### src/rtl/cp0_intc_if.sv
// CP0 interrupt-controller bus: pipeline-side register access, victim info and the flush request.
// The master modport is the pipeline, the slave modport is the coprocessor.
interface cp0_intc_if #(
  parameter int NUM_HWINT = 6
);
  logic [NUM_HWINT-1:0] HWInt;
  logic [4:0]           A1;
  logic [4:0]           A2;
  logic [31:0]          WData;
  logic                 We;
  logic [31:0]          VPC;
  logic                 BDIn;
  logic [4:0]           ExcCodeIn;
  logic                 EXLClr;
  logic                 Req;
  logic [31:0]          EPCOut;
  logic [31:0]          RData;

  modport master (
    output HWInt, A1, A2, WData, We, VPC, BDIn, ExcCodeIn, EXLClr,
    input  Req, EPCOut, RData
  );

  modport slave (
    input  HWInt, A1, A2, WData, We, VPC, BDIn, ExcCodeIn, EXLClr,
    output Req, EPCOut, RData
  );
endinterface

### src/rtl/cp0_intc.sv
// CP0 SR/Cause/EPC/PRId with interrupt sampling; Req and RData are combinational, state updates next edge.
// No backpressure: a raised Req takes the exception on the next edge and masks mtc0 in that cycle.
module cp0_intc #(
  parameter int                   NUM_HWINT  = 6,
  parameter logic [NUM_HWINT-1:0] EDGE_MASK  = '0,
  parameter logic [31:0]          PRID_VALUE = 32'h0000_0007
) (
  input logic         Clk,
  input logic         Reset,
  cp0_intc_if.slave   bus
);
  localparam int IP_LO = 10;

  logic [NUM_HWINT-1:0] hwSample;
  logic [NUM_HWINT-1:0] edgePend;
  logic [NUM_HWINT-1:0] im;
  logic                 ie;
  logic                 exl;
  logic                 bd;
  logic [4:0]           excCode;
  logic [31:0]          epc;

  logic [NUM_HWINT-1:0] ip;
  logic [NUM_HWINT-1:0] edgeRise;
  logic [NUM_HWINT-1:0] causeClr;
  logic                 intReq;
  logic                 excReq;
  logic                 req;
  logic                 wrEn;
  logic                 wrSr;
  logic                 wrCause;
  logic                 wrEpc;
  logic [31:0]          victimPc;

  // Level lines follow the sample; edge lines show their sticky pending bit.
  assign ip       = (hwSample & ~EDGE_MASK) | (edgePend & EDGE_MASK);
  assign edgeRise = bus.HWInt & ~hwSample;

  assign intReq = (|(ip & im)) & ie & ~exl;
  assign excReq = (bus.ExcCodeIn != 5'd0) & ~exl;
  assign req    = intReq | excReq;

  assign wrEn    = bus.We & ~req;
  assign wrSr    = wrEn && (bus.A2 == 5'd12);
  assign wrCause = wrEn && (bus.A2 == 5'd13);
  assign wrEpc   = wrEn && (bus.A2 == 5'd14);

  assign causeClr = wrCause ? ~bus.WData[IP_LO +: NUM_HWINT] : '0;
  assign victimPc = bus.BDIn ? (bus.VPC - 32'd4) : bus.VPC;

  always_ff @(posedge Clk) begin
    if (Reset) begin
      hwSample <= '0;
      edgePend <= '0;
      im       <= '0;
      ie       <= 1'b0;
      exl      <= 1'b0;
      bd       <= 1'b0;
      excCode  <= 5'd0;
      epc      <= 32'd0;
    end else begin
      hwSample <= bus.HWInt;
      // A rise in the clearing cycle re-arms the bit.
      edgePend <= ((edgePend & ~causeClr) | edgeRise) & EDGE_MASK;

      if (wrSr) begin
        im <= bus.WData[IP_LO +: NUM_HWINT];
        ie <= bus.WData[0];
      end

      // Exception entry sets EXL; eret beats a concurrent software write of EXL.
      if (req)             exl <= 1'b1;
      else if (bus.EXLClr) exl <= 1'b0;
      else if (wrSr)       exl <= bus.WData[1];

      if (req) begin
        bd      <= bus.BDIn;
        excCode <= intReq ? 5'd0 : bus.ExcCodeIn;
        epc     <= {victimPc[31:2], 2'b00};
      end else if (wrEpc) begin
        epc <= {bus.WData[31:2], 2'b00};
      end
    end
  end

  logic [31:0] srVal;
  logic [31:0] causeVal;

  always_comb begin
    srVal                       = '0;
    srVal[IP_LO +: NUM_HWINT]   = im;
    srVal[1]                    = exl;
    srVal[0]                    = ie;
    causeVal                    = '0;
    causeVal[31]                = bd;
    causeVal[IP_LO +: NUM_HWINT] = ip;
    causeVal[6:2]               = excCode;
    case (bus.A1)
      5'd12:   bus.RData = srVal;
      5'd13:   bus.RData = causeVal;
      5'd14:   bus.RData = epc;
      5'd15:   bus.RData = PRID_VALUE;
      default: bus.RData = '0;
    endcase
  end

  assign bus.Req    = req;
  assign bus.EPCOut = epc;
endmodule

### src/flat_wrapper.sv
// flat-port wrapper written by rule: the top's interface ports become plain ports
module cp0_intc_flat 
#(
  parameter int                   NUM_HWINT  = 6,
  parameter logic [NUM_HWINT-1:0] EDGE_MASK  = '0,
  parameter logic [31:0]          PRID_VALUE = 32'h0000_0007
)
  (Clk, Reset, bus_HWInt, bus_A1, bus_A2, bus_WData, bus_We, bus_VPC, bus_BDIn, bus_ExcCodeIn, bus_EXLClr, bus_Req, bus_EPCOut, bus_RData);
  cp0_intc_if #(.NUM_HWINT(NUM_HWINT)) bus_i ();
  input logic Clk;
  input logic Reset;
  input wire logic [$bits(bus_i.HWInt)-1:0] bus_HWInt;
  input wire logic [$bits(bus_i.A1)-1:0] bus_A1;
  input wire logic [$bits(bus_i.A2)-1:0] bus_A2;
  input wire logic [$bits(bus_i.WData)-1:0] bus_WData;
  input wire logic [$bits(bus_i.We)-1:0] bus_We;
  input wire logic [$bits(bus_i.VPC)-1:0] bus_VPC;
  input wire logic [$bits(bus_i.BDIn)-1:0] bus_BDIn;
  input wire logic [$bits(bus_i.ExcCodeIn)-1:0] bus_ExcCodeIn;
  input wire logic [$bits(bus_i.EXLClr)-1:0] bus_EXLClr;
  output wire logic [$bits(bus_i.Req)-1:0] bus_Req;
  output wire logic [$bits(bus_i.EPCOut)-1:0] bus_EPCOut;
  output wire logic [$bits(bus_i.RData)-1:0] bus_RData;
  assign bus_i.HWInt = bus_HWInt;
  assign bus_i.A1 = bus_A1;
  assign bus_i.A2 = bus_A2;
  assign bus_i.WData = bus_WData;
  assign bus_i.We = bus_We;
  assign bus_i.VPC = bus_VPC;
  assign bus_i.BDIn = bus_BDIn;
  assign bus_i.ExcCodeIn = bus_ExcCodeIn;
  assign bus_i.EXLClr = bus_EXLClr;
  assign bus_Req = bus_i.Req;
  assign bus_EPCOut = bus_i.EPCOut;
  assign bus_RData = bus_i.RData;
  cp0_intc #(.NUM_HWINT(NUM_HWINT), .EDGE_MASK(EDGE_MASK), .PRID_VALUE(PRID_VALUE)) u_core (.Clk(Clk), .Reset(Reset), .bus(bus_i));
endmodule
### config.mk
export PLATFORM = asap7
export DESIGN_NAME = cp0_intc_flat
export DESIGN_NICKNAME = d
export VERILOG_FILES = /design/src/rtl/cp0_intc_if.sv /design/src/rtl/cp0_intc.sv /design/src/flat_wrapper.sv
export SDC_FILE = /design/constraint.sdc
export NUM_CORES = 1
export LEC_CHECK = 0
export ABC_AREA = 1
export CAP_MARGIN = 20
export CORE_UTILIZATION = 58
export CORNER = BC
export DETAILED_ROUTE_END_ITERATION = 16
export DONT_BUFFER_PORTS = 1
export HOLD_SLACK_MARGIN = 2.0
export PLACE_DENSITY = 0.81
export SLEW_MARGIN = 5
export SYNTH_ARGS = -nofsm -noshare
export SYNTH_HDL_FRONTEND = slang
export SYNTH_SLANG_ARGS = --single-unit
export TNS_END_PERCENT = 1
### constraint.sdc
# times in ps, capacitances in fF
create_clock -name Clk -period 460 [get_ports Clk]
set_clock_uncertainty 20 [all_clocks]
set_input_delay 115 -clock Clk [delete_from_list [all_inputs] [get_ports Clk]]
set_output_delay 115 -clock Clk [all_outputs]
set_load 0.5 [all_outputs]
==> impl_metrics.xml, run 1 <==
<?xml version="1.0" encoding="UTF-8"?>
<metrics>
  <group name="timing">
    <metric name="final-max-slew-violation-count" unit="">0</metric>
    <metric name="period_minus_slack" unit="ps">361</metric>
    <metric name="grt_setup_unrepaired" unit="">no</metric>
    <metric name="final-hold-violation-count" unit="">0</metric>
    <metric name="max_freq" unit="MHz">2770</metric>
    <metric name="setup_violations_final" unit="">0</metric>
    <metric name="slew-limit-headroom" unit="%">70.4</metric>
    <metric name="portion_of_the_clock_cycle_consumed_by_the_worst_path_in_the_final_layout" unit="%">78.4</metric>
    <metric name="finalSetupTns" unit="ps">0</metric>
    <metric name="worst_slew_pin_slew" unit="ps">94.9</metric>
  </group>
  <group name="final_layout">
    <metric name="layout_commonest_cell" unit="">INVx1</metric>
    <metric name="fillerInstances" unit="">540</metric>
    <metric name="final-instance-count-excl-fill" unit="">586</metric>
    <metric name="final_layout_size_suffix_gt1_share" unit="%">16.1</metric>
    <metric name="final_cell_mix" unit="">INVx1 (96), NOR2x1 (69), DFFHQNx1 (50)</metric>
    <metric name="area.sequential" unit="um2">14.6</metric>
    <metric name="layout_overhead_on_the_synthesized_area" unit="%">3.82</metric>
    <metric name="area_taken_by_multi_input_logic_gates" unit="um2">37.1</metric>
    <metric name="antenna-diode-count" unit="">0</metric>
    <metric name="num-nets-final" unit="">603</metric>
  </group>
  <group name="cts">
    <metric name="cts.repair_timing.setup_buffer_count" unit="">0</metric>
    <metric name="cts-resized-gates" unit="">0</metric>
    <metric name="ctsHtreeMaxLevel" unit="">2</metric>
    <metric name="cts_hold_buffers" unit="">0</metric>
    <metric name="clkSinkCount" unit="">50</metric>
    <metric name="clock_latency_reported_for_the_late_side_of_the_worst_skew_pair" unit="ps">46</metric>
    <metric name="reg_clk_slew_reported_paths" unit="ps">39</metric>
    <metric name="cts_tree" unit="">built</metric>
    <metric name="numCtsBuffers" unit="">5</metric>
    <metric name="clock_tree.buffer_depth" unit="">2</metric>
    <metric name="clockRootBuffer" unit="">BUFx2</metric>
  </group>
  <group name="worst_setup_path">
    <metric name="setup.reg_to_reg.worst_slack" unit="ps">177</metric>
    <metric name="critPathSlowestCell" unit="">AND2x2</metric>
    <metric name="worstReg2RegStart" unit="">u_core.im[0]</metric>
    <metric name="slowest_delay" unit="ps">28</metric>
    <metric name="setup.worst_path.start_class" unit="">primary input</metric>
    <metric name="ff2ff_path_depth" unit="">9</metric>
    <metric name="critical_path.cell_chain" unit="">INVx1 -&gt; AND3x1 -&gt; AND2x2 -&gt; INVx1 -&gt; NOR2x1 -&gt; AO221x1</metric>
    <metric name="worstPathArrival" unit="ps">226</metric>
    <metric name="path_buf_inv" unit="">2</metric>
    <metric name="setup.worst_path.end_class" unit="">primary output</metric>
    <metric name="critical_path.top_delay_family" unit="">simple AND/OR/NAND/NOR gates</metric>
    <metric name="critical_path_start_end_classification" unit="">primary input to primary output</metric>
    <metric name="worst-endpoint-required" unit="ps">325</metric>
    <metric name="critPathMostFrequentCell" unit="">INVx1</metric>
    <metric name="cp_max_fo" unit="">9</metric>
    <metric name="critical_path_depth" unit="">6</metric>
    <metric name="reg_to_reg_critical_path_endpoint" unit="">u_core.bus.EPCOut[19]</metric>
  </group>
  <group name="yosys">
    <metric name="synth.yosys.seq_area_share" unit="%">25.2</metric>
    <metric name="mappedNetlistArea" unit="um2">57.9</metric>
    <metric name="post_synth_fa_ha_maj_area_fraction" unit="%">0</metric>
    <metric name="yosys.area_share.simple" unit="%">33.7</metric>
    <metric name="synth.avg_cell_area" unit="um2">0.110</metric>
    <metric name="synth-warning-count" unit="">1</metric>
    <metric name="ys_seq_elements" unit="">50</metric>
    <metric name="synth-xor-area-share" unit="%">4.43</metric>
    <metric name="synth_compound_gate_area_share" unit="%">25.8</metric>
    <metric name="syn_inst" unit="">525</metric>
    <metric name="synth_comb_area_leader" unit="">simple AND/OR/NAND/NOR gates</metric>
    <metric name="ys_types" unit="">29</metric>
  </group>
  <group name="detailed_routing">
    <metric name="via_count" unit="">4329</metric>
    <metric name="detail_route.drc_violations" unit="">0</metric>
    <metric name="wl_per_cell" unit="um">2.24</metric>
    <metric name="finalWirelength" unit="um">1310</metric>
    <metric name="detail_route.wirelength.m2" unit="um">446</metric>
    <metric name="drtIter0Drc" unit="">67</metric>
    <metric name="route.detailed.vias_per_inst" unit="">7.39</metric>
    <metric name="ant_nets" unit="">0</metric>
    <metric name="dr_wl_m3" unit="um">588</metric>
    <metric name="wire_length_on_m4" unit="um">177</metric>
    <metric name="drt_pass1_iterations" unit="">3</metric>
  </group>
  <group name="min_path">
    <metric name="whs_path_depth" unit="">1</metric>
    <metric name="holdCritStartpoint" unit="">u_core.ie</metric>
    <metric name="end_of_the_worst_hold_path" unit="">u_core.ie</metric>
    <metric name="min_delay_path_class" unit="">flip-flop to flip-flop</metric>
  </group>
  <group name="pwr">
    <metric name="power.static_leakage" unit="nW">33.6</metric>
    <metric name="powerDensity" unit="nW/um2">6960</metric>
    <metric name="vdd_ir_drop_max" unit="uV">3480</metric>
  </group>
  <group name="flow_run">
    <metric name="cap_viol_max_count" unit="">0</metric>
  </group>
  <group name="global_route">
    <metric name="grt_start_max_net_pins" unit="">36</metric>
    <metric name="grt_first_pass_wirelength" unit="um">2010</metric>
    <metric name="global_route.usage.total" unit="%">10.8</metric>
    <metric name="first_global_vias" unit="">4072</metric>
    <metric name="overflow" unit="">0</metric>
  </group>
  <group name="place">
    <metric name="placed_cells_incl_taps" unit="">578</metric>
    <metric name="gpl.final_weighted_congestion" unit="">0.568</metric>
    <metric name="io_buffers" unit="">0</metric>
    <metric name="place.detailed.hpwl" unit="um">1090</metric>
  </group>
  <group name="run_status">
    <metric name="outcome" unit="">finished, final reports clean</metric>
  </group>
  <group name="floorplan">
    <metric name="dieArea" unit="um2">144</metric>
    <metric name="core-area" unit="um2">96.6</metric>
    <metric name="die_width" unit="um">12.0</metric>
    <metric name="number_of_standard_cell_rows_in_the_floorplan" unit="">36</metric>
    <metric name="floorplan.die.height" unit="um">12.0</metric>
    <metric name="start_util" unit="%">60.0</metric>
    <metric name="ioPinCount" unit="">155</metric>
  </group>
</metrics>
[flip-flops by register name (all words and copies together) (netlist names)]
register,count
u_core.excCode,5
u_core.hwSample,6
u_core.im,6
u_core.bus.EPCOut,30
u_core.bd,1
u_core.ie,1
u_core.exl,1
[kinds of logic after synthesis]
family,after synthesis
simple gates,204
compound gates,131
xor+xnor,16
other cells,1
flops,50
buf+inv,123
[per-stage QoR]
step	util, %	hold WS, ps	worst slack [ps]	area (um2)	power (mW)
finish	62.3	22.6	99.2	60.2	0.419
global route	62.3	22.9	94.6	60.2	0.429
CTS	62.3	22.5	99.9	60.2	0.419
detailed placement	60.7	20.6	100	58.6	0.289
global placement	60.7	19.9	101	58.6	0.287
floorplan	-	18.9	112	58.0	0.283
[cell usage after synthesis]
master	n	area (um2)
NOR2x2	2	0.292
OA21x2	18	1.84
AO32x1	7	0.816
BUFx3	4	0.350
AO221x1	5	0.729
INVx2	2	0.117
AO21x1	25	2.19
DFFHQNx1	50	14.6
TIELOx1	1	0.0437
AND4x1	2	0.204
NAND2x1	49	4.29
AOI21x1	31	3.62
AOI221x1	1	0.204
BUFx2	20	1.46
NOR2x1	69	6.04
XNOR2x2	4	0.642
NAND2x2	4	0.583
OA211x2	7	0.816
XOR2x2	12	1.92
OAI21x1	29	3.38
NOR3x1	8	1.28
BUFx4f	1	0.117
AND3x1	38	3.32
AND2x2	21	1.84
AOI211x1	7	1.22
NAND3x1	10	1.60
AOI22x1	1	0.146
INVx1	96	4.20
OR4x1	1	0.102
[layer usage]
layer	vias to the layer above	share of wire (%)	track usage, %
M7	-	0	0
M6	0	0	0
M3	322	45	20.2
M1	1658	-	-
M5	0	7.7	4.99
M4	96	13	4.97
M2	2253	34	22.8
[cell type report]
| cell class | instances | share of cell area, % |
|---|---|---|
| multi-input cells | 351 | 61.6 |
| flip-flops and latches | 50 | 24.2 |
| inverters | 98 | 7.17 |
| well taps | 72 | 3.49 |
| clock buffers | 7 | 2.06 |
| repair buffers | 5 | 0.727 |
| clock inverters | 1 | 0.533 |
| tie cells | 2 | 0.145 |
[worst register-to-register path: cells and delay by family, from the launching register on]
family | cells | stage delay, ps
AO/OA/AOI/OAI | 3 | 37
flip-flops | 1 | 52
AND/OR/NAND/NOR | 4 | 93
buffers and inverters | 2 | 69
[report_power, final]
part / total, mW / internal (mW) / switching (mW)
Clock: 0.136 / 0.0756 / 0.0602
Sequential: 0.183 / 0.178 / 0.00498
Combinational: 0.0994 / 0.0400 / 0.0594
[worst max-delay path by stage]
stage                      from             to
3_3_place_gp          bus_A1[0]  bus_RData[10]
4_1_cts               bus_A1[0]  bus_RData[14]
6_report              bus_A1[0]  bus_RData[14]
3_5_place_dp          bus_A1[0]  bus_RData[14]
2_1_floorplan  bus_ExcCodeIn[4]        bus_Req
5_1_grt               bus_A1[0]  bus_RData[14]
Note: power is estimated with default switching activity, not from simulation.
==> run 2, diff against run 1 <==
Settings changed: PLACE_DENSITY 0.81 to 0.84.
Clock period 460 ps to 310 ps, I/O delays scaled along.
==> run 2 against run 1 <==
- die area did not move
- combinational power rose by 48%
- core utilization fell by 0.56 points
- setup slack got worse by 76 ps
- hold slack got worse by 14 ps
- sequential share of layout area rose by 0.22 points
- register-to-register slack got worse by 110 ps
- power rose by 33%
- critical path depth did not move
- first-iteration DRC count fell by 10%
- flip-flop and latch count did not move
- cell area fell by 0.90%
- critical path type unchanged
==> impl_metrics.xml, run 2 (synthesis gave the netlist of run 1 again) <==
<?xml version="1.0" encoding="UTF-8"?>
<metrics>
  <group name="floorplan">
    <metric name="number_of_standard_cell_rows_in_the_floorplan" unit="">36</metric>
    <metric name="die_width" unit="um">12.0</metric>
    <metric name="dieArea" unit="um2">144</metric>
    <metric name="ioPinCount" unit="">155</metric>
    <metric name="floorplan.die.height" unit="um">12.0</metric>
    <metric name="core-area" unit="um2">96.6</metric>
    <metric name="start_util" unit="%">60.0</metric>
  </group>
  <group name="cts">
    <metric name="cts.repair_timing.setup_buffer_count" unit="">0</metric>
    <metric name="numCtsBuffers" unit="">5</metric>
    <metric name="clkSinkCount" unit="">50</metric>
    <metric name="clockRootBuffer" unit="">BUFx2</metric>
    <metric name="reg_clk_slew_reported_paths" unit="ps">37</metric>
    <metric name="cts_hold_buffers" unit="">0</metric>
    <metric name="cts-resized-gates" unit="">0</metric>
    <metric name="clock_tree.buffer_depth" unit="">2</metric>
    <metric name="ctsHtreeMaxLevel" unit="">2</metric>
    <metric name="cts_tree" unit="">built</metric>
    <metric name="clock_latency_reported_for_the_late_side_of_the_worst_skew_pair" unit="ps">45</metric>
  </group>
  <group name="final_layout">
    <metric name="layout_overhead_on_the_synthesized_area" unit="%">2.89</metric>
    <metric name="final_layout_size_suffix_gt1_share" unit="%">16.5</metric>
    <metric name="antenna-diode-count" unit="">0</metric>
    <metric name="final_cell_mix" unit="">INVx1 (96), NOR2x1 (69), DFFHQNx1 (50)</metric>
    <metric name="layout_commonest_cell" unit="">INVx1</metric>
    <metric name="largest_register_ff_count" unit="">30</metric>
    <metric name="num-nets-final" unit="">605</metric>
  </group>
  <group name="min_path">
    <metric name="min_delay_path_class" unit="">primary input to flip-flop</metric>
    <metric name="end_of_the_worst_hold_path" unit="">u_core.hwSample[4]</metric>
    <metric name="holdCritStartpoint" unit="">bus_HWInt[4]</metric>
    <metric name="whs_path_depth" unit="">1</metric>
  </group>
  <group name="global_route">
    <metric name="global_route.usage.total" unit="%">10.6</metric>
    <metric name="grt_start_max_net_pins" unit="">36</metric>
    <metric name="grt_first_pass_wirelength" unit="um">2000</metric>
    <metric name="overflow" unit="">0</metric>
    <metric name="first_global_vias" unit="">4016</metric>
  </group>
  <group name="timing">
    <metric name="final-hold-violation-count" unit="">0</metric>
    <metric name="slew-limit-headroom" unit="%">70.6</metric>
    <metric name="worst_slew_pin_slew" unit="ps">94.1</metric>
    <metric name="portion_of_the_clock_cycle_consumed_by_the_worst_path_in_the_final_layout" unit="%">92.6</metric>
    <metric name="period_minus_slack" unit="ps">287</metric>
    <metric name="final-max-slew-violation-count" unit="">0</metric>
    <metric name="grt_setup_unrepaired" unit="">no</metric>
    <metric name="finalSetupTns" unit="ps">0</metric>
    <metric name="max_freq" unit="MHz">3480</metric>
    <metric name="setup_violations_final" unit="">0</metric>
  </group>
  <group name="pwr">
    <metric name="power.switching_fraction" unit="%">32.7</metric>
    <metric name="share_clk_of_total_power" unit="%">24.5</metric>
    <metric name="powerDensity" unit="nW/um2">9320</metric>
    <metric name="power_report.internal_total" unit="uW">374</metric>
    <metric name="p_sw" unit="uW">182</metric>
    <metric name="logic_gate_share_of_total_power" unit="%">26.5</metric>
    <metric name="power.static_leakage" unit="nW">33.2</metric>
    <metric name="pwr-share-seq" unit="%">49.0</metric>
    <metric name="fin_total_pwr" unit="uW">555</metric>
    <metric name="vdd_ir_drop_max" unit="uV">3650</metric>
  </group>
  <group name="worst_setup_path">
    <metric name="setup.worst_path.start_class" unit="">primary input</metric>
    <metric name="reg_to_reg_critical_path_endpoint" unit="">u_core.im[3]</metric>
    <metric name="setup.reg_to_reg.worst_slack" unit="ps">69</metric>
    <metric name="setup.worst_path.end_class" unit="">primary output</metric>
    <metric name="cp_max_fo" unit="">9</metric>
    <metric name="worst-endpoint-required" unit="ps">213</metric>
    <metric name="worstReg2RegStart" unit="">u_core.exl</metric>
    <metric name="critical_path_start_end_classification" unit="">primary input to primary output</metric>
    <metric name="ff2ff_path_depth" unit="">7</metric>
    <metric name="worstPathArrival" unit="ps">190</metric>
  </group>
  <group name="detailed_routing">
    <metric name="detail_route.wirelength.m2" unit="um">439</metric>
    <metric name="dr_wl_m3" unit="um">545</metric>
    <metric name="via_count" unit="">4218</metric>
    <metric name="ant_nets" unit="">0</metric>
    <metric name="wire_length_on_m4" unit="um">187</metric>
    <metric name="route.detailed.vias_per_inst" unit="">7.17</metric>
    <metric name="drtIter0Drc" unit="">60</metric>
    <metric name="drt_pass1_iterations" unit="">3</metric>
    <metric name="detail_route.drc_violations" unit="">0</metric>
    <metric name="finalWirelength" unit="um">1280</metric>
    <metric name="wl_per_cell" unit="um">2.18</metric>
  </group>
  <group name="flow_run">
    <metric name="cap_viol_max_count" unit="">0</metric>
  </group>
  <group name="run_status">
    <metric name="outcome" unit="">finished, final reports clean</metric>
  </group>
  <group name="place">
    <metric name="io_buffers" unit="">0</metric>
    <metric name="gpl.final_weighted_congestion" unit="">0.559</metric>
    <metric name="place.detailed.hpwl" unit="um">1080</metric>
  </group>
</metrics>
==> run 2: cell count changes in the layout (fill, tap and decap cells not counted), sizes merged <==
cell | previous run | this run
INV | 98 | 100
CKINVDC | 1 | 0
BUF | 12 | 13
==> run 2: layout make-up <==
class	instances	area, um2
Multi-Input combinational cell	351	37.1
Tie cell	2	0.0875
Clock inverter	2	0.190
Timing Repair Buffer	7	0.671
Inverter	98	4.32
Fill cell	518	37.0
Clock buffer	6	0.598
Sequential cell	50	14.6
Tap cell	72	2.10
==> run 2: power by group through the flow <==
stage               sequential, mW  combinational, mW  clock [mW]
finish                       0.272              0.147       0.136
global route                 0.273              0.155       0.142
CTS                          0.272              0.147       0.136
detailed placement           0.281              0.147           0
global placement             0.281              0.146           0
floorplan                    0.280              0.140           0
==> run 2: critical path, stage by stage <==
cell and delay, ps:
INVx1 3, AND3x1 26, AND2x2 28, INVx1 18, NOR2x1 10, AO221x1 25
==> run 2: through the flow <==
step,util (%),instance area [um2],std cells,hold slack [ps],worst slack [ps]
floorplan,-,58.0,526,18.9,36.5
global placement,60.9,58.8,580,19.9,26.9
detailed placement,60.9,58.8,580,20.5,25.7
CTS,61.7,59.6,588,8.26,24.6
global route,61.7,59.6,588,6.39,14.6
finish,61.7,59.6,588,8.75,22.9
==> run 2: metal layers <==
layer	vias to the layer above	share of wire, %	global-route usage (%)
M5	0	8.4	5.25
M2	2130	34	22.4
M6	0	0	0
M7	-	0	0
M1	1662	-	-
M4	99	15	5.43
M3	327	43	19.3
==> run 2: worst max-delay path by stage <==
| stage | startpoint | to | slack [ps] |
|---|---|---|---|
| after global routing | u_core.im[5] | bus_Req | 15 |
| after floorplan | bus_ExcCodeIn[4] | bus_Req | 37 |
| after detailed placement | bus_A1[0] | bus_RData[10] | 26 |
| after global placement | bus_A1[0] | bus_RData[10] | 27 |
| after CTS | u_core.exl | bus_Req | 25 |
| final | bus_A1[0] | bus_RData[10] | 23 |
==> run 3, diff against run 2 <==
Settings changed: ABC_AREA 1 to default, CORE_UTILIZATION 58 to 57, PLACE_DENSITY 0.84 to 0.83.
==> run 3 against run 2 <==
- clock-buffer cell count unchanged
- combinational power shrank 32%
- sequential share of layout area increased by 4.1 points
- clock power is 19% higher
- highest routed layer unchanged
- critical path depth is 1 lower
- register-to-register slack gained 15 ps
- maximum frequency grew 1.6%
- core utilization shrank 1.5 points
- synthesized cell count is 27% lower
- flip-flop and latch count unchanged
- die area down 11%
- largest power group unchanged
==> impl_metrics.xml, run 3 <==
<?xml version="1.0" encoding="UTF-8"?>
<metrics>
  <group name="run_status">
    <metric name="outcome" unit="">finished, final reports clean</metric>
  </group>
  <group name="yosys">
    <metric name="proportion_of_netlist_area_held_by_the_largest_area_contributor" unit="%">29.7</metric>
    <metric name="ys_types" unit="">31</metric>
    <metric name="synth.yosys.seq_area_share" unit="%">29.7</metric>
    <metric name="synthMostInstantiatedCell" unit="">DFFHQNx1</metric>
    <metric name="post_synth_main_area_contributors" unit="">DFFHQNx1 (30%), OA211x2 (10%), AOI211x1 (9.3%)</metric>
    <metric name="post_synth_most_frequent_cells" unit="">DFFHQNx1 (50), NAND2x1 (45), OA211x2 (43)</metric>
    <metric name="ys_seq_elements" unit="">50</metric>
    <metric name="synth_top_flop_cell" unit="">DFFHQNx1</metric>
    <metric name="syn_inst" unit="">383</metric>
    <metric name="synth-warning-count" unit="">1</metric>
    <metric name="ys_async_sr_fraction" unit="%">0</metric>
    <metric name="mappedNetlistArea" unit="um2">49.2</metric>
    <metric name="synth.avg_cell_area" unit="um2">0.128</metric>
    <metric name="top_cell_type_by_total_area_after_synthesis" unit="">DFFHQNx1</metric>
  </group>
  <group name="min_path">
    <metric name="holdCritStartpoint" unit="">Reset</metric>
    <metric name="min_delay_path_class" unit="">primary input to flip-flop</metric>
    <metric name="end_of_the_worst_hold_path" unit="">u_core.bus.EPCOut[18]</metric>
    <metric name="whs_path_depth" unit="">1</metric>
  </group>
  <group name="worst_setup_path">
    <metric name="cp_max_fo" unit="">18</metric>
    <metric name="critPathSlowestCell" unit="">BUFx3</metric>
    <metric name="critical_path_start_end_classification" unit="">primary input to primary output</metric>
    <metric name="reg_to_reg_critical_path_endpoint" unit="">u_core.bus.EPCOut[12]</metric>
    <metric name="ff2ff_path_depth" unit="">6</metric>
    <metric name="setup.worst_path.start_class" unit="">primary input</metric>
    <metric name="critical_path.top_delay_family" unit="">simple AND/OR/NAND/NOR gates</metric>
    <metric name="critPathMostFrequentCell" unit="">AND3x1</metric>
    <metric name="worstPathArrival" unit="ps">185</metric>
    <metric name="slowest_delay" unit="ps">27</metric>
    <metric name="path_buf_inv" unit="">2</metric>
    <metric name="worstReg2RegStart" unit="">u_core.im[2]</metric>
    <metric name="critical_path.cell_chain" unit="">INVx1 -&gt; AND3x1 -&gt; AND2x2 -&gt; BUFx3 -&gt; AND3x1</metric>
    <metric name="worst-endpoint-required" unit="ps">213</metric>
    <metric name="setup.worst_path.end_class" unit="">primary output</metric>
    <metric name="setup.reg_to_reg.worst_slack" unit="ps">84</metric>
  </group>
  <group name="floorplan">
    <metric name="core-area" unit="um2">84.8</metric>
    <metric name="dieArea" unit="um2">127</metric>
    <metric name="ioPinCount" unit="">155</metric>
    <metric name="floorplan.die.height" unit="um">11.3</metric>
    <metric name="die_width" unit="um">11.3</metric>
    <metric name="start_util" unit="%">58.0</metric>
    <metric name="number_of_standard_cell_rows_in_the_floorplan" unit="">34</metric>
  </group>
  <group name="pwr">
    <metric name="share_clk_of_total_power" unit="%">29.9</metric>
    <metric name="power.static_leakage" unit="nW">29.7</metric>
    <metric name="powerDensity" unit="nW/um2">10600</metric>
    <metric name="pwr-share-seq" unit="%">51.7</metric>
    <metric name="power_report.internal_total" unit="uW">389</metric>
    <metric name="power.switching_fraction" unit="%">28.3</metric>
    <metric name="p_sw" unit="uW">153</metric>
    <metric name="logic_gate_share_of_total_power" unit="%">18.4</metric>
    <metric name="vdd_ir_drop_max" unit="uV">3080</metric>
  </group>
  <group name="cts">
    <metric name="cts_hold_buffers" unit="">0</metric>
    <metric name="cts-resized-gates" unit="">0</metric>
    <metric name="clockRootBuffer" unit="">BUFx2</metric>
    <metric name="clock_latency_reported_for_the_late_side_of_the_worst_skew_pair" unit="ps">44</metric>
    <metric name="cts_tree" unit="">built</metric>
    <metric name="cts.repair_timing.setup_buffer_count" unit="">0</metric>
    <metric name="reg_clk_slew_reported_paths" unit="ps">38</metric>
    <metric name="numCtsBuffers" unit="">5</metric>
    <metric name="ctsHtreeMaxLevel" unit="">2</metric>
    <metric name="clkSinkCount" unit="">50</metric>
    <metric name="clock_tree.buffer_depth" unit="">2</metric>
  </group>
  <group name="final_layout">
    <metric name="layout_overhead_on_the_synthesized_area" unit="%">3.85</metric>
    <metric name="largest_register_ff_count" unit="">30</metric>
    <metric name="layout_commonest_cell" unit="">DFFHQNx1</metric>
    <metric name="antenna-diode-count" unit="">0</metric>
    <metric name="final-instance-count-excl-fill" unit="">440</metric>
    <metric name="final_cell_mix" unit="">DFFHQNx1 (50), NAND2x1 (45), OA211x2 (43)</metric>
    <metric name="final_layout_size_suffix_gt1_share" unit="%">31.2</metric>
    <metric name="num-nets-final" unit="">461</metric>
  </group>
  <group name="timing">
    <metric name="final-max-slew-violation-count" unit="">0</metric>
    <metric name="setup_violations_final" unit="">0</metric>
    <metric name="finalSetupTns" unit="ps">0</metric>
    <metric name="final-hold-violation-count" unit="">0</metric>
    <metric name="portion_of_the_clock_cycle_consumed_by_the_worst_path_in_the_final_layout" unit="%">91.1</metric>
    <metric name="max_freq" unit="MHz">3540</metric>
    <metric name="hold_slack" unit="ps">7.38</metric>
    <metric name="grt_setup_unrepaired" unit="">no</metric>
    <metric name="period_minus_slack" unit="ps">283</metric>
    <metric name="slew-limit-headroom" unit="%">58.4</metric>
    <metric name="worst_slew_pin_slew" unit="ps">133</metric>
  </group>
  <group name="global_route">
    <metric name="grt_first_pass_wirelength" unit="um">1660</metric>
    <metric name="grt_start_max_net_pins" unit="">61</metric>
    <metric name="first_global_vias" unit="">3413</metric>
    <metric name="overflow" unit="">0</metric>
    <metric name="global_route.usage.total" unit="%">10.2</metric>
  </group>
  <group name="detailed_routing">
    <metric name="drt_pass1_iterations" unit="">3</metric>
    <metric name="finalWirelength" unit="um">1110</metric>
    <metric name="drtIter0Drc" unit="">71</metric>
    <metric name="ant_nets" unit="">0</metric>
    <metric name="route.detailed.vias_per_inst" unit="">8.13</metric>
    <metric name="via_count" unit="">3575</metric>
    <metric name="wl_per_cell" unit="um">2.51</metric>
    <metric name="detail_route.drc_violations" unit="">0</metric>
  </group>
  <group name="place">
    <metric name="gpl.final_weighted_congestion" unit="">0.552</metric>
    <metric name="io_buffers" unit="">0</metric>
    <metric name="placed_cells_incl_taps" unit="">432</metric>
    <metric name="place.detailed.hpwl" unit="um">876</metric>
  </group>
  <group name="flow_run">
    <metric name="cap_viol_max_count" unit="">0</metric>
  </group>
</metrics>
-- run 3: cell types whose count changed in the layout (fill, tap and decap cells not counted), moves of 19 or more --
| cell | delta |
|---|---|
| AOI211x1 | +19 |
| AOI21x1 | -28 |
| INVx1 | -54 |
| NOR2x1 | -61 |
| OA211x2 | +36 |
| OAI21x1 | -26 |
-- run 3: worst max path at each step --
stage / startpoint / end / slack, ps / cells after the start
after floorplan: bus_ExcCodeIn[4] / bus_Req / 18 / 5
after global placement: bus_VPC[6] / u_core.bus.EPCOut[31] / 21 / 5
after detailed placement: bus_VPC[6] / u_core.bus.EPCOut[31] / 20 / 5
after CTS: bus_A1[4] / bus_RData[30] / 27 / 5
after global routing: bus_A1[4] / bus_RData[19] / 24 / 5
final: bus_A1[4] / bus_RData[30] / 27 / 5
-- run 3: logic make-up after synthesis --
kind of cell / after synthesis / synth area share, %
other: 1 / 0.0890
buffers and inverters: 68 / 7.74
XOR/XNOR: 24 / 7.83
AND/OR/NAND/NOR: 130 / 24.6
flip-flops: 50 / 29.7
AO/OA/AOI/OAI: 110 / 30.1
-- run 3: stage by stage --
| step | cell area (um2) | power, mW | utilization (%) | setup slack, ps |
|---|---|---|---|---|
| 2_1_floorplan | 49.2 | 0.383 | - | 17.8 |
| 3_3_place_gp | 50.0 | 0.387 | 59.0 | 21.1 |
| 3_5_place_dp | 50.0 | 0.388 | 59.0 | 20.2 |
| 4_1_cts | 51.1 | 0.542 | 60.2 | 27.5 |
| 5_1_grt | 51.1 | 0.555 | 60.2 | 24.3 |
| 6_report | 51.1 | 0.542 | 60.2 | 27.5 |
-- run 3: metal layers --
layer  track usage, %  vias to the layer above  wire length [um]
M1                  -                     1352                 -
M6                  0                        0                 0
M4               5.26                      100               145
M2               20.9                     1856               373
M5               5.36                        0               111
M7                  0                        -                 0
M3               19.1                      267               475
-- run 3: worst reg2reg max path, stage by stage (launching register included) --
cell and delay [ps]:
DFFHQNx1 51, OAI22x1 17, OR3x1 23, AOI21x1 15
BUFx3 31, OA211x2 47, AOI211x1 11
-- run 3: cell type report --
class                      count  area, um2
clock buffer                   6      0.802
clock inverter                 2      0.219
fill                         458       33.7
inverter                      42       1.84
multi-input combinational    264       30.9
sequential                    50       14.6
tap                           68       1.98
tie                            2     0.0875
timing repair buffer           6      0.642
-- run 3: power by group through the flow --
stage          sequential [mW]  clock (mW)  combinational, mW
2_1_floorplan            0.286           0             0.0968
3_3_place_gp             0.288           0             0.0990
3_5_place_dp             0.288           0              0.100
4_1_cts                  0.280       0.162              0.100
5_1_grt                  0.281       0.169              0.105
6_report                 0.280       0.162             0.0997
